==> src/rtl/alu_pkg.sv <==
// Shared definitions for the multi-cycle ALU: op encodings, FSM states, flag layout.
package alu_pkg;

   localparam int unsigned OP_W = 3;

   localparam logic [OP_W-1:0] OP_ADD = 3'b000;
   localparam logic [OP_W-1:0] OP_SUB = 3'b001;
   localparam logic [OP_W-1:0] OP_AND = 3'b010;
   localparam logic [OP_W-1:0] OP_OR  = 3'b011;
   localparam logic [OP_W-1:0] OP_XOR = 3'b100;
   localparam logic [OP_W-1:0] OP_SLT = 3'b101;
   localparam logic [OP_W-1:0] OP_SLL = 3'b110;
   localparam logic [OP_W-1:0] OP_MUL = 3'b111;

   typedef enum logic [1:0] {
      IDLE = 2'd0,
      MUL  = 2'd1,
      DONE = 2'd2
   } state_e;

   localparam int unsigned FLAG_ZERO  = 0;
   localparam int unsigned FLAG_CARRY = 1;
   localparam int unsigned FLAG_OVF   = 2;
   localparam int unsigned FLAG_NEG   = 3;
   localparam int unsigned NUM_FLAGS  = 4;

   // Packs individual flag bits into the flag register layout.
   function automatic logic [NUM_FLAGS-1:0] make_flags(input logic zero, input logic carry,
                                                       input logic ovf, input logic neg);
      logic [NUM_FLAGS-1:0] f;
      f             = '0;
      f[FLAG_ZERO]  = zero;
      f[FLAG_CARRY] = carry;
      f[FLAG_OVF]   = ovf;
      f[FLAG_NEG]   = neg;
      return f;
   endfunction

endpackage

==> src/rtl/alu_shift_add_mul.sv <==
// Iterative unsigned shift-add multiplier: one multiplier bit per clock, 2*WIDTH product.
module alu_shift_add_mul #(
   parameter int unsigned WIDTH = 16
) (
   input  logic                 clk,
   input  logic                 rst,
   input  logic                 start,
   input  logic [WIDTH-1:0]     a,
   input  logic [WIDTH-1:0]     b,
   output logic                 done_c,
   output logic [2*WIDTH-1:0]   product_c
);

   localparam int unsigned PW    = 2 * WIDTH;
   localparam int unsigned CNT_W = $clog2(WIDTH);

   logic [PW-1:0]    mcand_q, mcand_d;
   logic [PW-1:0]    acc_q, acc_d;
   logic [WIDTH-1:0] mplier_q, mplier_d;
   logic [CNT_W-1:0] cnt_q, cnt_d;
   logic             run_q, run_d;

   always_ff @(posedge clk or posedge rst) begin
      if (rst) begin
         mcand_q  <= '0;
         acc_q    <= '0;
         mplier_q <= '0;
         cnt_q    <= '0;
         run_q    <= 1'b0;
      end else begin
         mcand_q  <= mcand_d;
         acc_q    <= acc_d;
         mplier_q <= mplier_d;
         cnt_q    <= cnt_d;
         run_q    <= run_d;
      end
   end

   // Start loads operands; each running cycle consumes the multiplier LSB.
   always_comb begin
      mcand_d  = mcand_q;
      acc_d    = acc_q;
      mplier_d = mplier_q;
      cnt_d    = cnt_q;
      run_d    = run_q;
      if (start) begin
         mcand_d  = PW'(a);
         acc_d    = '0;
         mplier_d = b;
         cnt_d    = '0;
         run_d    = 1'b1;
      end else if (run_q) begin
         acc_d    = acc_q + (mplier_q[0] ? mcand_q : '0);
         mcand_d  = mcand_q << 1;
         mplier_d = mplier_q >> 1;
         cnt_d    = cnt_q + CNT_W'(1);
         if (cnt_q == CNT_W'(WIDTH - 1)) begin
            run_d = 1'b0;
         end
      end
   end

   // Final product is exposed combinationally so the caller can register it on the last iteration edge.
   assign done_c    = run_q && (cnt_q == CNT_W'(WIDTH - 1));
   assign product_c = acc_d;

endmodule

==> src/rtl/alu_multicycle.sv <==
// Multi-cycle ALU with valid/ready handshakes: single-cycle ops plus an iterative MUL,
// registered answer and zero/carry/overflow/negative flags.
module alu_multicycle
   import alu_pkg::*;
#(
   parameter int unsigned WIDTH = 16
) (
   input  logic             clk,
   input  logic             rst,
   input  logic             in_valid,
   output logic             in_ready,
   input  logic [2:0]       op,
   input  logic [WIDTH-1:0] input1,
   input  logic [WIDTH-1:0] input2,
   output logic             out_valid,
   input  logic             out_ready,
   output logic [WIDTH-1:0] answer,
   output logic             zerosignal,
   output logic             carry,
   output logic             overflow,
   output logic             negative,
   output logic             busy
);

   localparam int unsigned SH_W = $clog2(WIDTH);
   localparam int unsigned MSB  = WIDTH - 1;

   state_e               state_q, state_d;
   logic [WIDTH-1:0]     answer_q, answer_d;
   logic [NUM_FLAGS-1:0] flags_q, flags_d;
   logic                 out_valid_q, out_valid_d;
   logic                 in_ready_q, in_ready_d;
   logic                 busy_q, busy_d;

   logic                 accept_c;
   logic                 mul_start_c;
   logic                 mul_done_c;
   logic [2*WIDTH-1:0]   mul_product_c;
   logic [WIDTH:0]       sum_c, diff_c;
   logic [WIDTH-1:0]     alu_res_c;
   logic                 alu_carry_c, alu_ovf_c;

   assign accept_c    = in_valid && in_ready_q;
   assign mul_start_c = accept_c && (op == OP_MUL);

   alu_shift_add_mul #(.WIDTH(WIDTH)) u_mul (
      .clk       (clk),
      .rst       (rst),
      .start     (mul_start_c),
      .a         (input1),
      .b         (input2),
      .done_c    (mul_done_c),
      .product_c (mul_product_c)
   );

   always_ff @(posedge clk or posedge rst) begin
      if (rst) begin
         state_q <= IDLE;
      end else begin
         state_q <= state_d;
      end
   end

   always_comb begin
      state_d = state_q;
      case (state_q)
         IDLE:    if (accept_c) state_d = (op == OP_MUL) ? MUL : DONE;
         MUL:     if (mul_done_c) state_d = DONE;
         DONE:    if (out_ready) state_d = IDLE;
         default: state_d = IDLE;
      endcase
   end

   // Single-cycle datapath; carry of SUB is the no-borrow bit of the widened difference.
   always_comb begin
      sum_c       = {1'b0, input1} + {1'b0, input2};
      diff_c      = {1'b0, input1} - {1'b0, input2};
      alu_res_c   = '0;
      alu_carry_c = 1'b0;
      alu_ovf_c   = 1'b0;
      case (op)
         OP_ADD: begin
            alu_res_c   = sum_c[WIDTH-1:0];
            alu_carry_c = sum_c[WIDTH];
            alu_ovf_c   = (input1[MSB] == input2[MSB]) && (sum_c[MSB] != input1[MSB]);
         end
         OP_SUB: begin
            alu_res_c   = diff_c[WIDTH-1:0];
            alu_carry_c = ~diff_c[WIDTH];
            alu_ovf_c   = (input1[MSB] != input2[MSB]) && (diff_c[MSB] != input1[MSB]);
         end
         OP_AND:  alu_res_c = input1 & input2;
         OP_OR:   alu_res_c = input1 | input2;
         OP_XOR:  alu_res_c = input1 ^ input2;
         OP_SLT:  alu_res_c = WIDTH'($signed(input1) < $signed(input2));
         OP_SLL:  alu_res_c = input1 << input2[SH_W-1:0];
         default: alu_res_c = '0;
      endcase
   end

   always_comb begin
      answer_d    = answer_q;
      flags_d     = flags_q;
      out_valid_d = out_valid_q;
      case (state_q)
         IDLE: begin
            if (accept_c && (op != OP_MUL)) begin
               answer_d    = alu_res_c;
               flags_d     = make_flags(alu_res_c == '0, alu_carry_c, alu_ovf_c, alu_res_c[MSB]);
               out_valid_d = 1'b1;
            end
         end
         MUL: begin
            if (mul_done_c) begin
               answer_d    = mul_product_c[WIDTH-1:0];
               flags_d     = make_flags(mul_product_c[WIDTH-1:0] == '0, 1'b0,
                                        |mul_product_c[2*WIDTH-1:WIDTH], mul_product_c[MSB]);
               out_valid_d = 1'b1;
            end
         end
         DONE: begin
            if (out_ready) out_valid_d = 1'b0;
         end
         default: out_valid_d = 1'b0;
      endcase
      in_ready_d = (state_d == IDLE);
      busy_d     = (state_d != IDLE);
   end

   always_ff @(posedge clk or posedge rst) begin
      if (rst) begin
         answer_q    <= '0;
         flags_q     <= '0;
         out_valid_q <= 1'b0;
         in_ready_q  <= 1'b0;
         busy_q      <= 1'b0;
      end else begin
         answer_q    <= answer_d;
         flags_q     <= flags_d;
         out_valid_q <= out_valid_d;
         in_ready_q  <= in_ready_d;
         busy_q      <= busy_d;
      end
   end

   assign in_ready   = in_ready_q;
   assign out_valid  = out_valid_q;
   assign answer     = answer_q;
   assign zerosignal = flags_q[FLAG_ZERO];
   assign carry      = flags_q[FLAG_CARRY];
   assign overflow   = flags_q[FLAG_OVF];
   assign negative   = flags_q[FLAG_NEG];
   assign busy       = busy_q;

endmodule

==> config.mk <==
export PLATFORM = asap7
export DESIGN_NAME = alu_multicycle
export DESIGN_NICKNAME = d
export VERILOG_FILES = /design/src/rtl/alu_pkg.sv /design/src/rtl/alu_shift_add_mul.sv /design/src/rtl/alu_multicycle.sv
export SDC_FILE = /design/constraint.sdc
export NUM_CORES = 1
export LEC_CHECK = 0
export ABC_AREA = 1
export BUFFER_PORTS_ARGS = -buffer_cell BUFx4_ASAP7_75t_R
export CAP_MARGIN = 5
export CORE_ASPECT_RATIO = 0.8
export CORE_MARGIN = 1.5
export CORE_UTILIZATION = 24
export CORNER = BC
export CTS_CLUSTER_DIAMETER = 20
export DETAILED_ROUTE_END_ITERATION = 8
export GPL_ROUTABILITY_DRIVEN = 0
export PLACE_DENSITY = 0.53
export SYNTH_ARGS = -nofsm -noshare
export SYNTH_HDL_FRONTEND = slang
export SYNTH_SLANG_ARGS = --single-unit
==> constraint.sdc <==
# times in ps, capacitances in fF
create_clock -name clk -period 400 [get_ports clk]
set_input_delay 100 -clock clk [delete_from_list [all_inputs] [get_ports clk]]
set_output_delay 100 -clock clk [all_outputs]
set_load 1 [all_outputs]
==> asap7_excerpts/config.mk <==
# Some lines of asap7/config.mk
# A value set with ?= is a default, which the design's own settings replace.
export DONT_USE_CELLS          = *x1p*_ASAP7* *xp*_ASAP7*
export DONT_USE_CELLS          += SDF* ICG*
export PLACE_DENSITY ?= 0.60
export MIN_ROUTING_LAYER       ?= M2
export MIN_CLK_ROUTING_LAYER   ?= M4
export MAX_ROUTING_LAYER       ?= M7
==> asap7_excerpts/tech.lef <==
# Some lines of asap7/lef/asap7_tech_1x_201209.lef
LAYER M1
  TYPE ROUTING ;
  DIRECTION VERTICAL ;
  PITCH 0.036 ;
  WIDTH 0.018 ;
END M1
LAYER M2
  TYPE ROUTING ;
  DIRECTION HORIZONTAL ;
  WIDTH 0.018 ;
  PITCH 0.045 0.036 ;
END M2
LAYER M3
  TYPE ROUTING ;
  DIRECTION VERTICAL ;
  PITCH 0.036 ;
  WIDTH 0.018 ;
END M3
LAYER M4
  TYPE ROUTING ;
  DIRECTION HORIZONTAL ;
  PITCH 0.048 ;
  WIDTH 0.024 ;
END M4
LAYER M5
  TYPE ROUTING ;
  DIRECTION VERTICAL ;
  PITCH 0.048 ;
  WIDTH 0.024 ;
END M5
LAYER M6
  TYPE ROUTING ;
  DIRECTION HORIZONTAL ;
  PITCH 0.064 ;
  WIDTH 0.032 ;
END M6
LAYER M7
  TYPE ROUTING ;
  DIRECTION VERTICAL ;
  PITCH 0.064 ;
  WIDTH 0.032 ;
  TYPE ROUTING ;
  DIRECTION VERTICAL ;
END M7
# Some lines of asap7/lef/asap7sc7p5t_28_R_1x_220121a.lef
SITE asap7sc7p5t
  CLASS CORE ;
  SIZE 0.054 BY 0.270 ;
END asap7sc7p5t
==> asap7_excerpts/setRC.tcl <==
# Some lines of asap7/setRC.tcl
# Resistance in kohm and capacitance in fF, per um of wire. Final timing uses extracted values instead.
set_layer_rc -layer M2 -resistance 4.62311E-02 -capacitance 1.84542E-01
set_layer_rc -layer M3 -resistance 3.63251E-02 -capacitance 1.53955E-01
set_layer_rc -layer M4 -resistance 2.03083E-02 -capacitance 1.89434E-01
set_layer_rc -layer M5 -resistance 1.93005E-02 -capacitance 1.71593E-01
set_layer_rc -layer M6 -resistance 1.18619E-02 -capacitance 1.76146E-01
set_layer_rc -layer M7 -resistance 1.25311E-02 -capacitance 1.47030E-01
set_wire_rc -signal -resistance 3.23151E-02 -capacitance 1.73323E-01
set_wire_rc -clock -resistance 5.13971E-02 -capacitance 1.44549E-01
==> asap7_excerpts/cells.lib <==
/* Parts of the Liberty data used for synthesis and timing (excerpt, values as in the source).
   Cells: for some kinds of gate, the type with the most total area after synthesis (run 1). Some
   cells of the worst setup path after synthesis (run 1) are included. Some of that path's arcs have
   their delay table, in full. Where several tables fit an arc's edges, the slowest sets its delay;
   tables that set no delay on this path are left out. Units and nominal conditions, the same in
   each file, are given once. Everything else is left out. */
/* asap7/lib/NLDM/asap7sc7p5t_AO_RVT_FF_nldm_211120.lib.gz */
library (asap7sc7p5t_AO_RVT_FF_nldm_211120) {
  delay_model : table_lookup;
  capacitive_load_unit (1,ff);
  leakage_power_unit : "1pW";
  time_unit : "1ps";
  voltage_unit : "1V";
  nom_temperature : 0;
  nom_voltage : 0.77;
  operating_conditions (PVT_0P77V_0C) {
    process : 1;
    temperature : 0;
    voltage : 0.77;
  }
  lu_table_template (delay_template_7x7_x1) {
    variable_1 : input_net_transition;
    variable_2 : total_output_net_capacitance;
  }
  cell (AO21x1_ASAP7_75t_R) {
    area : 0.08748;
    pin (Y) {
      direction : output;
      function : "(A1 * A2) + (B)";
      timing () {
        related_pin : "A1";
        timing_sense : positive_unate;
        timing_type : combinational;
        cell_rise (delay_template_7x7_x1) {
          index_1 ("5, 10, 20, 40, 80, 160, 320");
          index_2 ("0.72, 1.44, 2.88, 5.76, 11.52, 23.04, 46.08");
          values ( \
            "12.3055, 14.5756, 18.6417, 26.3407, 41.4758, 71.6442, 131.91", \
            "13.1817, 15.4555, 19.5162, 27.1924, 42.3259, 72.4991, 132.773", \
            "14.6324, 16.9478, 21.0517, 28.7675, 43.9163, 74.0792, 134.357", \
            "16.6418, 18.9863, 23.1403, 30.9362, 46.1613, 76.3499, 136.627", \
            "19.4189, 21.8306, 26.0481, 33.8641, 49.1102, 79.3977, 139.703", \
            "22.4473, 25.0522, 29.416, 37.2563, 52.5083, 82.8766, 143.398", \
            "24.9463, 27.905, 32.6417, 40.7703, 56.2426, 86.6612, 147.136" \
          );
        }
      }
    }
    pin (A1) {
      direction : input;
      capacitance : 0.620008;
      rise_capacitance : 0.620008;
      fall_capacitance : 0.611597;
    }
    pin (A2) {
      direction : input;
      capacitance : 0.634173;
      rise_capacitance : 0.634173;
      fall_capacitance : 0.634001;
    }
    pin (B) {
      direction : input;
      capacitance : 0.634463;
      rise_capacitance : 0.626818;
      fall_capacitance : 0.634463;
    }
  }
}
/* asap7/lib/NLDM/asap7sc7p5t_OA_RVT_FF_nldm_211120.lib.gz */
library (asap7sc7p5t_OA_RVT_FF_nldm_211120) {
  lu_table_template (delay_template_7x7_x1) {
    variable_1 : input_net_transition;
    variable_2 : total_output_net_capacitance;
  }
  cell (OAI21x1_ASAP7_75t_R) {
    area : 0.11664;
    pin (Y) {
      direction : output;
      function : "(!A1 * !A2) + (!B)";
      timing () {
        related_pin : "B";
        timing_sense : negative_unate;
        timing_type : combinational;
        when : "(!A1 * A2)";
        cell_rise (delay_template_7x7_x1) {
          index_1 ("5, 10, 20, 40, 80, 160, 320");
          index_2 ("0.72, 1.44, 2.88, 5.76, 11.52, 23.04, 46.08");
          values ( \
            "4.5153, 5.54415, 7.57303, 11.4357, 19.1459, 34.3898, 64.7947", \
            "5.77036, 7.0775, 9.24196, 13.1404, 20.8487, 36.113, 66.6582", \
            "7.50921, 9.28714, 12.1151, 16.6274, 24.3531, 39.5391, 69.91", \
            "9.86958, 12.2873, 16.1448, 22.1334, 31.2917, 46.626, 77.0045", \
            "13.2078, 16.3835, 21.5228, 29.6533, 41.9807, 60.5372, 91.1939", \
            "17.9193, 22.0923, 29.0096, 39.9201, 56.6237, 81.5074, 118.539", \
            "24.5461, 30.0234, 39.1347, 53.7712, 76.0547, 110.118, 159.793" \
          );
        }
      }
    }
    pin (A1) {
      direction : input;
      capacitance : 1.23921;
      rise_capacitance : 1.23921;
      fall_capacitance : 1.22492;
    }
    pin (A2) {
      direction : input;
      capacitance : 1.07892;
      rise_capacitance : 1.07761;
      fall_capacitance : 1.07892;
    }
    pin (B) {
      direction : input;
      capacitance : 1.37889;
      rise_capacitance : 1.37827;
      fall_capacitance : 1.37889;
    }
  }
}
/* asap7/lib/NLDM/asap7sc7p5t_SIMPLE_RVT_FF_nldm_211120.lib.gz */
library (asap7sc7p5t_SIMPLE_RVT_FF_nldm_250407) {
  lu_table_template (delay_template_7x7) {
    variable_1 : input_net_transition;
    variable_2 : total_output_net_capacitance;
  }
  cell (NAND2x1_ASAP7_75t_R) {
    area : 0.08748;
    cell_leakage_power : 73.0228;
    leakage_power () {
      value : 73.0228;
    }
    pin (Y) {
      direction : output;
      function : "(!A) + (!B)";
    }
    pin (A) {
      direction : input;
      capacitance : 1.07898;
      rise_capacitance : 1.07898;
      fall_capacitance : 1.04531;
    }
    pin (B) {
      direction : input;
      capacitance : 1.08055;
      rise_capacitance : 1.07894;
      fall_capacitance : 1.08055;
    }
  }
  cell (NOR2x1_ASAP7_75t_R) {
    area : 0.08748;
    cell_leakage_power : 45.8729;
    leakage_power () {
      value : 45.8729;
    }
    pin (Y) {
      direction : output;
      function : "(!A * !B)";
    }
    pin (A) {
      direction : input;
      capacitance : 1.08944;
      rise_capacitance : 1.05275;
      fall_capacitance : 1.08944;
    }
    pin (B) {
      direction : input;
      capacitance : 1.10419;
      rise_capacitance : 1.10419;
      fall_capacitance : 1.10223;
    }
  }
  cell (OR4x1_ASAP7_75t_R) {
    area : 0.10206;
    pin (Y) {
      direction : output;
      function : "(A) + (B) + (C) + (D)";
      timing () {
        related_pin : "D";
        timing_sense : positive_unate;
        timing_type : combinational;
        cell_fall (delay_template_7x7) {
          index_1 ("5, 10, 20, 40, 80, 160, 320");
          index_2 ("0.72, 1.44, 2.88, 5.76, 11.52, 23.04, 46.08");
          values ( \
            "25.4774, 28.3551, 33.0621, 40.9857, 55.1036, 82.0395, 135.341", \
            "26.2724, 29.148, 33.85, 41.7729, 55.8902, 82.8226, 136.125", \
            "27.7786, 30.6621, 35.3639, 43.2724, 57.4055, 84.3501, 137.654", \
            "30.1552, 33.0999, 37.8695, 45.8455, 59.9948, 86.9274, 140.229", \
            "33.5614, 36.5843, 41.473, 49.6212, 63.9987, 91.0379, 144.367", \
            "39.403, 42.5948, 47.7187, 56.1561, 70.6351, 97.8213, 151.307", \
            "50.4451, 53.9127, 59.4377, 68.282, 83.3181, 110.779, 164.325" \
          );
        }
      }
    }
    pin (A) {
      direction : input;
      capacitance : 0.65693;
      rise_capacitance : 0.65693;
      fall_capacitance : 0.65538;
    }
    pin (B) {
      direction : input;
      capacitance : 0.613645;
      rise_capacitance : 0.602144;
      fall_capacitance : 0.613645;
    }
    pin (C) {
      direction : input;
      capacitance : 0.612334;
      rise_capacitance : 0.599666;
      fall_capacitance : 0.612334;
    }
    pin (D) {
      direction : input;
      capacitance : 0.630443;
      rise_capacitance : 0.61667;
      fall_capacitance : 0.630443;
    }
  }
}
/* asap7/lib/NLDM/asap7sc7p5t_SEQ_RVT_FF_nldm_220123.lib */
library (asap7sc7p5t_SEQ_RVT_FF_nldm_220123) {
  cell (DFFASRHQNx1_ASAP7_75t_R) {
    area : 0.37908;
    leakage_power () {
      value : 190.671;
    }
    pin (QN) {
      direction : output;
      function : "IQN";
    }
    pin (CLK) {
      direction : input;
      capacitance : 0.503152;
      rise_capacitance : 0.503152;
      fall_capacitance : 0.502958;
    }
    pin (D) {
      direction : input;
      capacitance : 0.623429;
      rise_capacitance : 0.623429;
      fall_capacitance : 0.620511;
    }
    pin (RESETN) {
      direction : input;
      capacitance : 0.802909;
      rise_capacitance : 0.802909;
      fall_capacitance : 0.800303;
    }
    pin (SETN) {
      direction : input;
      capacitance : 1.16446;
      rise_capacitance : 1.16211;
      fall_capacitance : 1.16446;
    }
    ff (IQN,IQNN) {
      clear : "!SETN";
      clocked_on : "CLK";
      next_state : "!D";
      preset : "!RESETN";
    }
  }
}
# After elaboration in Yosys (flattened, before gate mapping)
# Cells that the tools add are included.
[op_classes] n_addsub=4 multipliers=0 div_mod_pow=0 magnitude_cmp=1 eq_ne=18 n_shift=1 n_mux=30 n_bitwise=4 n_reduce_logical=17
[op_table] op="$mux W32" n=5
[op_table] op="$pmux W16 S7" n=1
[op_table] op="$mux W16" n=4
[op_table] op="$add A32 B32 Y32" n=1
[op_table] op="$logic_not A16 Y1" n=2
[op_table] op="$pmux W16 S2" n=1
[op_table] op="$add A16 B16 Y17" n=1
[op_table] op="$sub A16 B16 Y17" n=1
[op_table] op="$and A16 B16 Y16" n=1
[op_table] op="$lt A16 B16 Y1" n=1
[op_table] op="$mux W4" n=4
[op_table] op="$or A16 B16 Y16" n=1
[op_table] op="$reduce_or A16 Y1" n=1
[op_table] op="$shl A16 B4 Y16" n=1
[op_table] op="$xor A16 B16 Y16" n=1
[op_table] op="$eq A3 B3 Y1 const B" n=4
[op_table] op="$mux W2" n=4
[op_table] op="$pmux W4 S2" n=1
[op_table] op="$eq A3 B2 Y1 const B" n=2
[op_table] op="$logic_and A1 B1 Y1" n=6
[op_table] op="$mux W1" n=6
[op_table] op="$ne A2 B2 Y1 const B" n=3
[op_table] op="$pmux W2 S3" n=1
[op_table] op="$reduce_and A3 Y1" n=2
[op_table] op="14 further kinds" n=20
[totals] register_bits=110 latchBits=0 mem_bits_rw=0 mem_bits_ro=0 output_inout_bits=23 word_cells=86 n_memories=0

# Logic depth before layout (Yosys ltp)
# Gate-level depths: netlist (run 1).
[depth] ltp_word=7 mapped_depth=20 depth_no_buf=18

# Cells and area by module
# Synthesis (run 1) repeated with hierarchy kept, for this count alone.
[unflattened] hier_cells=1653 area_unflattened_um2=192.543
[modules_own_cells] module="alu_shift_add_mul" instances=1 cells_each=834 area_each_um2=105.880 seq_area_each_um2=32.222
[modules_own_cells] module="alu_multicycle" instances=1 cells_each=819 area_each_um2=86.664 seq_area_each_um2=9.098

# Worst setup path before layout (run 1)
# No wires, ideal clock.
[synth_path] path_kind="input to register" start="input input2[0]" end="register answer_q[15] (netlist: answer[15])" t_arrival_ps=413.9 required_time_ps=384.7 slack_ps=-29.1 stages=18 cell_sequence="BUFx2 INVx1 BUFx2 NOR2x1 FAx1 INVx1 FAx1 INVx1 OR4x1 NAND2x1 NAND2x1 NAND2x1 AO21x1 XOR2x2 OA21x2 AND2x2 AO21x1 OAI21x1"
[synth_via] elab_chain_cells=4
[synth_lines] element="start: declaration" line_no="alu_multicycle.sv:14" source="input logic [WIDTH-1:0] input2,"
[synth_lines] element="$sub A16 B16 Y17, or another cell as far along" line_no="alu_multicycle.sv:77" source="diff_c = {1'b0, input1} - {1'b0, input2};"
[synth_lines] element="$pmux W16 S7 (*)" line_no="alu_multicycle.sv:81" source="case (op)"
[synth_lines] element="$mux W16 (*)" line_no="alu_multicycle.sv:107" source="if (accept_c && (op != OP_MUL)) begin"
[synth_lines] element="$pmux W16 S2 (*)" line_no="alu_multicycle.sv:105" source="case (state_q)"
[synth_lines] element="end signal: assignment" line_no="alu_multicycle.sv:138" source="answer_q <= answer_d;"
[synth_lines] element="end: declaration" line_no="alu_multicycle.sv:29" source="logic [WIDTH-1:0] answer_q, answer_d;"
# Every way passes the cells marked *; elsewhere a longest branch is shown, timed or not. The select of a mux whose other input is x is not followed.
# A chain may end at the register's enable or synchronous reset.

# Worst setup path in the final report (run 1)
[layout_path] start="register u_mul.mplier_q[0]" end="register flags_q[2]"
[layout_via] elab_chain_cells=7
[layout_lines] element="start: declaration" line_no="alu_shift_add_mul.sv:19" source="logic [WIDTH-1:0] mplier_q, mplier_d;"
[layout_lines] element="start signal: assignment" line_no="alu_shift_add_mul.sv:33" source="mplier_q <= mplier_d;"
[layout_lines] element="$mux W32" line_no="alu_shift_add_mul.sv:53" source="acc_d = acc_q + (mplier_q[0] ? mcand_q : '0);"
[layout_lines] element="$add A32 B32 Y32" line_no="alu_shift_add_mul.sv:53"
[layout_lines] element="$mux W32" line_no="alu_shift_add_mul.sv:52" source="end else if (run_q) begin"
[layout_lines] element="$mux W32" line_no="alu_shift_add_mul.sv:46" source="if (start) begin"
[layout_lines] element="via mul_product_c[24]" line_no="alu_multicycle.sv:38" source="logic [2*WIDTH-1:0] mul_product_c;"
[layout_lines] element="$reduce_or A16 Y1" line_no="alu_multicycle.sv:117" source="|mul_product_c[2*WIDTH-1:WIDTH], mul_product_c[MSB]);"
[layout_lines] element="$mux W4" line_no="alu_multicycle.sv:114" source="if (mul_done_c) begin"
[layout_lines] element="$pmux W4 S2" line_no="alu_multicycle.sv:105"
[layout_lines] element="end signal: assignment" line_no="alu_multicycle.sv:139" source="flags_q <= flags_d;"
[layout_lines] element="end: declaration" line_no="alu_multicycle.sv:30" source="logic [NUM_FLAGS-1:0] flags_q, flags_d;"
# The timed path passes the listed nets, and every way through them passes these cells. The select of a mux whose other input is x is not followed.

# Use of the excerpt's cells after synthesis (run 1)
[synth_cells_by_type] cell="DFFASRHQNx1" n=109 area_um2=41.320
[synth_cells_by_type] cell="NOR2x1" n=206 area_um2=18.021
[synth_cells_by_type] cell="NAND2x1" n=160 area_um2=13.997
[synth_cells_by_type] cell="OAI21x1" n=99 area_um2=11.547
[synth_cells_by_type] cell="AO21x1" n=124 area_um2=10.848
[synth_cells_by_type] cell="OR4x1" n=6 area_um2=0.612
[synth_cells_by_type] cell="other types (34)" n=833 area_um2=78.863
[synth_cells_by_type] cell="all cells" n=1537 area_um2=175.208

# Worst setup path after synthesis (run 1), arc by arc
# No wires, ideal clock.
[synth_launch] path_kind="input to register" port_arrival_ps=100.0
[synth_arcs] cell="BUFx2" pins="A -> Y" edges="fall -> fall" in_slew_ps=0.0 load_cap_fF=6.31 arc_delay_ps=18.5 out_arrival_ps=118.5
[synth_arcs] cell="INVx1" pins="A -> Y" edges="fall -> rise" in_slew_ps=18.6 load_cap_fF=1.21 arc_delay_ps=10.3 out_arrival_ps=128.7
[synth_arcs] cell="BUFx2" pins="A -> Y" edges="rise -> rise" in_slew_ps=12.4 load_cap_fF=8.27 arc_delay_ps=24.8 out_arrival_ps=153.6
[synth_arcs] cell="NOR2x1" pins="B -> Y" edges="rise -> fall" in_slew_ps=27.4 load_cap_fF=1.65 arc_delay_ps=13.2 out_arrival_ps=166.8
[synth_arcs] cell="FAx1" pins="CI -> CON" edges="fall -> rise" in_slew_ps=15.0 load_cap_fF=1.76 arc_delay_ps=22.1 out_arrival_ps=188.9
[synth_arcs] cell="INVx1" pins="A -> Y" edges="rise -> fall" in_slew_ps=36.4 load_cap_fF=1.65 arc_delay_ps=13.3 out_arrival_ps=202.2
[synth_arcs] cell="FAx1" pins="CI -> CON" edges="fall -> rise" in_slew_ps=16.4 load_cap_fF=1.76 arc_delay_ps=22.5 out_arrival_ps=224.6
[synth_arcs] cell="INVx1" pins="A -> Y" edges="rise -> fall" in_slew_ps=37.1 load_cap_fF=2.29 arc_delay_ps=15.8 out_arrival_ps=240.5
[synth_arcs] cell="OR4x1" pins="D -> Y" edges="fall -> fall" in_slew_ps=19.6 load_cap_fF=1.08 arc_delay_ps=29.2 out_arrival_ps=269.6
[synth_arcs] cell="NAND2x1" pins="B -> Y" edges="fall -> rise" in_slew_ps=12.1 load_cap_fF=4.33 arc_delay_ps=18.5 out_arrival_ps=288.1
[synth_arcs] cell="NAND2x1" pins="B -> Y" edges="rise -> fall" in_slew_ps=30.8 load_cap_fF=1.08 arc_delay_ps=9.8 out_arrival_ps=297.9
[synth_arcs] cell="NAND2x1" pins="B -> Y" edges="fall -> rise" in_slew_ps=12.9 load_cap_fF=3.36 arc_delay_ps=16.2 out_arrival_ps=314.1
[synth_arcs] cell="AO21x1" pins="A1 -> Y" edges="rise -> rise" in_slew_ps=29.3 load_cap_fF=3.08 arc_delay_ps=22.6 out_arrival_ps=336.6
[synth_arcs] cell="XOR2x2" pins="A -> Y" edges="rise -> fall" in_slew_ps=21.5 load_cap_fF=0.65 arc_delay_ps=22.5 out_arrival_ps=359.1
[synth_arcs] cell="OA21x2" pins="A2 -> Y" edges="fall -> fall" in_slew_ps=6.8 load_cap_fF=0.55 arc_delay_ps=15.9 out_arrival_ps=375.0
[synth_arcs] cell="AND2x2" pins="A -> Y" edges="fall -> fall" in_slew_ps=6.4 load_cap_fF=1.90 arc_delay_ps=16.0 out_arrival_ps=390.9
[synth_arcs] cell="AO21x1" pins="A1 -> Y" edges="fall -> fall" in_slew_ps=8.4 load_cap_fF=1.38 arc_delay_ps=17.3 out_arrival_ps=408.2
[synth_arcs] cell="OAI21x1" pins="B -> Y" edges="fall -> rise" in_slew_ps=10.5 load_cap_fF=0.62 arc_delay_ps=5.7 out_arrival_ps=413.9
[synth_capture] t_arrival_ps=413.9 required_time_ps=384.7 slack_ps=-29.1

==> results of run 1 <==
==> per-stage QoR <==
stage	total power [mW]	hold slack, ps	utilization [%]	setup TNS, ps
2_1_floorplan	2.632	36.87	-	-6.225
3_3_place_gp	2.900	39.67	26.46	0
3_5_place_dp	2.914	39.31	26.46	-2.551
4_1_cts	3.198	39.82	26.84	0
5_1_grt	3.315	41.02	26.84	0
6_report	3.186	39.24	26.84	0
==> cell families after synthesis <==
logic type                 count (synthesis)  share of synthesized area, %
DFF                                      109                         23.58
adders and majority gates                  6                        0.5742
other                                      1                       0.02496
and+or+nand+nor                          536                         28.71
buffers and inverters                    334                         9.886
AOI/OAI and AO/OA                        481                         30.81
xor gates and xnor gates                  70                         6.408
==> worst max-delay path, stage by stage (launching register included) <==
cell and delay (ps):
DFFASRHQNx1_ASAP7_75t_R 43, BUFx6f_ASAP7_75t_R 21, BUFx6f_ASAP7_75t_R 25, NOR2x1_ASAP7_75t_R 30
XOR2x2_ASAP7_75t_R 32, NAND2x1_ASAP7_75t_R 18, NOR2x1_ASAP7_75t_R 16, NAND2x1_ASAP7_75t_R 18
INVx2_ASAP7_75t_R 7, NAND2x1_ASAP7_75t_R 8, NOR2x1_ASAP7_75t_R 13, NOR2x1_ASAP7_75t_R 12
AOI21x1_ASAP7_75t_R 8, AOI21x1_ASAP7_75t_R 14, NOR2x1_ASAP7_75t_R 12, NAND2x1_ASAP7_75t_R 10
NOR2x1_ASAP7_75t_R 15, NAND2x1_ASAP7_75t_R 16, OAI21x1_ASAP7_75t_R 11, OAI21x1_ASAP7_75t_R 10
==> metal layers <==
layer / GRT usage, % / wire (um)
M7: 0 / 0
M6: 0 / 0
M5: 1.140 / 79
M4: 2.243 / 499
M3: 10.98 / 2046
M2: 16.88 / 2208
==> worst max-delay path by stage <==
stage | slack (ps) | to | start
final | 31 | flags_q[2] | u_mul.mplier_q[0]
after detailed placement | -1 | flags_q[0] | input2[0]
after CTS | 38 | flags_q[2] | u_mul.mplier_q[0]
after floorplan | -4 | answer[15] | input2[0]
after global routing | 20 | flags_q[2] | u_mul.mplier_q[0]
after global placement | 0.7 | answer[15] | input2[0]
==> registers in the layout, indices dropped and copies added, names as in the netlist <==
| signal | flops |
|---|---|
| answer | 16 |
| u_mul.cnt_q | 4 |
| u_mul.run_q | 1 |
| busy | 1 |
| in_ready | 1 |
| out_valid | 1 |
| u_mul.mcand_q | 32 |
| u_mul.acc_q | 32 |
| flags_q | 3 |
| u_mul.mplier_q | 16 |
| state_q | 2 |
==> synthesized netlist by cell type, types with 4 or more instances <==
master                     n
OAI22x1_ASAP7_75t_R        5
BUFx2_ASAP7_75t_R         51
AND2x2_ASAP7_75t_R        63
XNOR2x2_ASAP7_75t_R        9
NAND2x1_ASAP7_75t_R      160
NOR2x1_ASAP7_75t_R       206
AO32x1_ASAP7_75t_R        10
DFFASRHQNx1_ASAP7_75t_R  109
AOI221x1_ASAP7_75t_R       4
NOR2x2_ASAP7_75t_R        18
OR3x1_ASAP7_75t_R          4
OA21x2_ASAP7_75t_R        55
NOR3x1_ASAP7_75t_R        10
BUFx12f_ASAP7_75t_R        4
AO221x1_ASAP7_75t_R       34
OR4x1_ASAP7_75t_R          6
AO22x1_ASAP7_75t_R        22
XOR2x2_ASAP7_75t_R        61
OA211x2_ASAP7_75t_R        6
OAI21x1_ASAP7_75t_R       99
AND3x1_ASAP7_75t_R        29
AOI22x1_ASAP7_75t_R        8
OR2x2_ASAP7_75t_R         14
NAND2x2_ASAP7_75t_R        7
INVx1_ASAP7_75t_R        267
INVx2_ASAP7_75t_R          9
NAND3x1_ASAP7_75t_R       14
AOI21x1_ASAP7_75t_R      108
AO21x1_ASAP7_75t_R       124
==> cells in the final DEF (no fill, tap or decap), types with 14 or more instances in the layout <==
cell type / Yosys / routed
AND2x2_ASAP7_75t_R: 63 / 62
AND3x1_ASAP7_75t_R: 29 / 29
AO21x1_ASAP7_75t_R: 124 / 123
AO221x1_ASAP7_75t_R: 34 / 34
AO22x1_ASAP7_75t_R: 22 / 22
AOI21x1_ASAP7_75t_R: 108 / 108
BUFx3_ASAP7_75t_R: 1 / 40
BUFx4_ASAP7_75t_R: 0 / 61
DFFASRHQNx1_ASAP7_75t_R: 109 / 109
INVx1_ASAP7_75t_R: 267 / 265
NAND2x1_ASAP7_75t_R: 160 / 160
NAND3x1_ASAP7_75t_R: 14 / 14
NOR2x1_ASAP7_75t_R: 206 / 205
NOR2x2_ASAP7_75t_R: 18 / 19
OA21x2_ASAP7_75t_R: 55 / 55
OAI21x1_ASAP7_75t_R: 99 / 99
OR2x2_ASAP7_75t_R: 14 / 14
TIEHIx1_ASAP7_75t_R: 1 / 109
XOR2x2_ASAP7_75t_R: 61 / 61
==> layout make-up <==
class	count	area, um^2	share of cell area (%)
inverter	276	12.26	6.299
tap	223	6.503	3.341
clock buffer	10	1.648	0.8464
clock inverter	6	1.050	0.5393
sequential	109	41.32	21.23
tie	109	4.768	2.449
timing repair buffer	106	10.45	5.370
multi-input combinational	1093	116.7	59.93
==> power breakdown <==
| part | leakage, nW | switching [mW] | internal (mW) |
|---|---|---|---|
| registers | 12.2 | 0.135 | 0.646 |
| clock network | 1.92 | 0.164 | 0.118 |
| logic | 94.8 | 1.26 | 0.858 |
==> results.py, run 1 <==
metrics = {
    "finish": {
        "post-route-cell-area_um2": 194.7,
        "final_cell_count_no_fill": 1932,
        "area.growth.synth_to_final_pct": 11.10,
        "final_layout_size_suffix_gt1_share_pct": 22.00,
        "finish.net_count": 1746,
        "antenna_cells": 0,
        "fillers": 3337,
    },
    "clock_tree": {
        "clkLatencyLatePin_ps": 47,
        "cts_resized": 0,
        "cts-root-buf": "BUFx8_ASAP7_75t_R",
        "clock_sinks": 109,
        "cts_post_setup_buffers_inserted": 0,
        "ctsHtreeMaxLevel": 3,
        "holdBufCountCts": 0,
        "cts.clk_slew.worst_paths_ps": 16,
        "tritoncts": "built",
        "cts_inserted_buffers": 9,
        "clockBufferDepth": 2,
    },
    "floorplan": {
        "io-pin-count": 62,
        "dieArea_um2": 902.1,
        "die_width_um": 33.21,
        "core_area_um2": 725.4,
        "chipHeight_um": 27.17,
        "core_rows": 89,
        "initial_core_util_pct": 24.15,
    },
    "setup_path": {
        "timing.critical_path.required_ps": 433,
        "data_arrival_time_of_the_critical_path_ps": 402,
        "r2r_end": "flags_q[2]",
        "regToRegStartpoint": "u_mul.mplier_q[0]",
        "reg2reg_setup_slack_ps": 31,
        "worstPathMaxFanout": 18,
        "timing.reg2reg.worst_path_depth": 19,
        "critical_path_class": "flop to flop",
        "cp-end-kind": "flop",
        "timing.critical_path.from_type": "flop",
    },
    "global_routing": {
        "grt_overflow": 0,
        "first_global_vias": 12190,
        "grt_pass1_wl_um": 7120,
        "grt_start_max_net_pins": 49,
        "track_usage_pct": 6.369,
    },
    "run": {
        "maxCapViolations": 0,
    },
    "synthesis": {
        "async_reset_ff_share_pct": 100.0,
        "synthesis.area_per_instance_um2": 0.1140,
        "synth_top_cells_by_area": "DFFASRHQNx1_ASAP7_75t_R, NOR2x1_ASAP7_75t_R, NAND2x1_ASAP7_75t_R",
        "ys.flop_type": "DFFASRHQNx1_ASAP7_75t_R",
        "yosysWarningCount": 1,
        "synth_top_area_share_pct": 23.58,
        "synth.cell_area_um2": 175.2,
        "synth.lib_cells_used.distinct": 40,
        "synth-seq-area-share_pct": 23.58,
        "ys_ff_latch": 109,
        "netlist_instances": 1537,
        "synth_area_leader_cell": "DFFASRHQNx1_ASAP7_75t_R",
    },
    "timing": {
        "timing.final.max_slew_violations": 0,
        "fin_crit_sh_pct": 92.21,
        "setup-violations-final": 0,
        "worst-slew-pin-transition_ps": 133.9,
        "finalWorstPathRequiredPeriod_ps": 368.8,
        "final.setup_skew_ps": 4.314,
        "hold_violations": 0,
        "achievable-frequency_mhz": 2711,
        "max_slew_headroom_pct": 58.14,
        "postLayoutSetupSlackWorst_ps": 31.18,
        "rsz_0062_raised_after_global_routing": "false",
    },
    "hold_path": {
        "holdPathStages": 1,
        "hold-path-endpoint": "answer[15]",
        "hold_start": "answer[15]",
        "tightest_hold_check_type": "flop to flop",
    },
    "placed_design": {
        "cells_after_dpl": 1916,
        "dpl-instance-area_um2": 192.0,
        "dpl.hpwl_um": 4054,
        "portBuffers": 61,
        "pre_cts_slack_ps": -1.386,
    },
    "routing": {
        "final_ant_viol_nets": 0,
        "first_iter_violations": 215,
        "post_drt_wl_per_cell_um": 2.502,
        "drt_pass1_iterations": 4,
        "detail_route.drc_violations": 0,
        "vias_per_cell": 7.138,
        "detailroute.via_count": 13790,
        "wirelength_um": 4834,
    },
    "pwr": {
        "vdd_drop_max_uv": 4178,
        "leakage_nw": 108.9,
        "p_per_area_mw_per_mm2": 16370,
    },
    "run_status": {
        "outcome": "complete, no violations",
    },
}
(Power assumes the default switching activity.)
==> run 2, diff against run 1 <==
--- a/config.mk
+++ b/config.mk
@@ -10,12 +10,12 @@
 export CAP_MARGIN = 5
 export CORE_ASPECT_RATIO = 0.8
 export CORE_MARGIN = 1.5
-export CORE_UTILIZATION = 24
+export CORE_UTILIZATION = 38
 export CORNER = BC
 export CTS_CLUSTER_DIAMETER = 20
 export DETAILED_ROUTE_END_ITERATION = 8
 export GPL_ROUTABILITY_DRIVEN = 0
-export PLACE_DENSITY = 0.53
+export PLACE_DENSITY = 0.69
 export SYNTH_ARGS = -nofsm -noshare
 export SYNTH_HDL_FRONTEND = slang
 export SYNTH_SLANG_ARGS = --single-unit
==> results.py, run 2 (same netlist as run 1, synthesis figures left out) <==
metrics = {
    "finish": {
        "antenna_cells": 0,
        "area.growth.synth_to_final_pct": 9.287,
        "layout_commonest_cell": "INVx1_ASAP7_75t_R",
        "fillers": 2315,
        "reg.largest.list": "u_mul.acc_q (32), u_mul.mcand_q (32)",
        "final-seq-area_um2": 41.32,
        "final_cell_mix": "INVx1_ASAP7_75t_R, NOR2x1_ASAP7_75t_R, NAND2x1_ASAP7_75t_R",
        "final_layout_size_suffix_gt1_share_pct": 21.63,
        "finish.net_count": 1738,
        "post-route-cell-area_um2": 191.5,
        "multi_input_area_um2": 116.7,
    },
    "hold_path": {
        "hold_start": "answer[15]",
        "hold-path-endpoint": "answer[15]",
        "holdPathStages": 1,
        "tightest_hold_check_type": "flop to flop",
    },
    "setup_path": {
        "critical_path_class": "input pin to flop",
        "r2r_end": "flags_q[2]",
        "regToRegStartpoint": "u_mul.mplier_q[0]",
        "reg2reg_setup_slack_ps": 48,
        "cp-end-kind": "flop",
        "worstPathMaxFanout": 3,
        "timing.critical_path.required_ps": 439,
        "data_arrival_time_of_the_critical_path_ps": 398,
        "timing.critical_path.from_type": "input pin",
        "timing.reg2reg.worst_path_depth": 17,
    },
    "routing": {
        "dr_wl_m3_um": 1925,
        "vias_per_cell": 7.626,
        "post_drt_wl_per_cell_um": 2.408,
        "wirelength_um": 4434,
        "drt_pass1_iterations": 4,
        "wirelength_m2_um": 1845,
        "detailroute.via_count": 14040,
        "first_iter_violations": 321,
        "route.m4.wl_um": 603,
        "final_ant_viol_nets": 0,
        "detail_route.drc_violations": 0,
    },
    "placed_design": {
        "dpl-instance-area_um2": 188.7,
        "portBuffers": 61,
        "dpl.hpwl_um": 3655,
    },
    "clock_tree": {
        "cts_resized": 0,
        "ctsHtreeMaxLevel": 3,
        "clkLatencyLatePin_ps": 46,
        "cts-root-buf": "BUFx8_ASAP7_75t_R",
        "cts_inserted_buffers": 9,
        "clock_sinks": 109,
        "holdBufCountCts": 0,
        "tritoncts": "built",
        "clockBufferDepth": 2,
        "cts.clk_slew.worst_paths_ps": 17,
        "cts_post_setup_buffers_inserted": 0,
    },
    "global_routing": {
        "grt_pass1_wl_um": 6676,
        "track_usage_pct": 8.837,
        "grt_overflow": 0,
        "grt_start_max_net_pins": 49,
        "first_global_vias": 12070,
    },
    "timing": {
        "worst-slew-pin-transition_ps": 110.7,
        "hold_violations": 0,
        "setup-violations-final": 0,
        "finalWorstPathRequiredPeriod_ps": 359.0,
        "final.setup_skew_ps": 4.309,
        "achievable-frequency_mhz": 2785,
        "timing.setup.tns_ps": 0,
        "fin_crit_sh_pct": 89.75,
        "rsz_0062_raised_after_global_routing": "false",
        "max_slew_headroom_pct": 65.41,
        "timing.final.max_slew_violations": 0,
    },
    "floorplan": {
        "die_width_um": 27.01,
        "dieArea_um2": 599.7,
        "core_area_um2": 453.1,
        "initial_core_util_pct": 38.66,
        "io-pin-count": 62,
        "chipHeight_um": 22.21,
        "core_rows": 70,
    },
    "pwr": {
        "vdd_drop_max_uv": 4757,
        "leakage_nw": 108.3,
        "p_per_area_mw_per_mm2": 16670,
    },
    "run": {
        "maxCapViolations": 0,
    },
    "run_status": {
        "outcome": "complete, no violations",
    },
}
[run 2: per-stage QoR]
stage                     cells  utilization, %  hold WS [ps]  power, mW  worst slack, ps
after floorplan            1645               -         36.87      2.632           -4.484
after global placement     1825           41.63         38.29      2.860            3.680
after detailed placement   1825           41.63         38.47      2.882          -0.8096
after CTS                  1841           42.26         38.74      3.188            47.09
after global routing       1841           42.26         39.56      3.306            31.95
final                      1841           42.26         39.13      3.192            40.98
[run 2: routing by layer]
| metal | up-vias | global-route usage, % | share of wire (%) |
|---|---|---|---|
| M7 | - | 0 | 0 |
| M1 | 5185 | - | - |
| M4 | 65 | 2.321 | 14 |
| M3 | 1012 | 15.67 | 43 |
| M5 | 2 | 1.233 | 1.4 |
| M2 | 7776 | 23.97 | 42 |
| M6 | 0 | 0 | 0 |
[run 2: layout make-up]
type | instances | area share, %
tap | 140 | 2.132
tie | 109 | 2.490
clock buffer | 12 | 1.127
multi-input combinational | 1093 | 60.92
timing repair buffer | 98 | 5.003
inverter | 276 | 6.404
clock inverter | 4 | 0.3426
sequential | 109 | 21.58
[run 2: power by group]
| part | leakage [nW] | switching (mW) | internal (mW) |
|---|---|---|---|
| Clock | 2.26 | 0.158 | 0.150 |
| Sequential | 12.2 | 0.134 | 0.646 |
| Combinational | 93.8 | 1.26 | 0.847 |
| Total | 108 | 1.55 | 1.64 |
[run 2: worst max path at each step]
stage                                  from          to  slack (ps)
after global routing      u_mul.mplier_q[0]  flags_q[2]          32
after global placement            input2[0]  answer[15]           4
after floorplan                   input2[0]  answer[15]          -4
after detailed placement          input2[0]  flags_q[0]        -0.8
after CTS                         input2[0]  flags_q[0]          47
final                             input2[0]  flags_q[0]          41
[run 2: worst max-delay path, stage by stage]
cell	delay, ps
BUFx4_ASAP7_75t_R	18
INVx4_ASAP7_75t_R	7
NOR2x2_ASAP7_75t_R	9
FAx1_ASAP7_75t_R	24
INVx1_ASAP7_75t_R	16
FAx1_ASAP7_75t_R	31
INVx1_ASAP7_75t_R	15
OR4x1_ASAP7_75t_R	28
NAND2x1_ASAP7_75t_R	16
BUFx3_ASAP7_75t_R	19
AOI21x1_ASAP7_75t_R	8
XOR2x2_ASAP7_75t_R	25
AOI21x1_ASAP7_75t_R	8
NAND2x1_ASAP7_75t_R	13
NOR2x1_ASAP7_75t_R	12
NAND2x1_ASAP7_75t_R	11
NOR3x1_ASAP7_75t_R	12
NAND3x1_ASAP7_75t_R	14
AOI21x1_ASAP7_75t_R	9
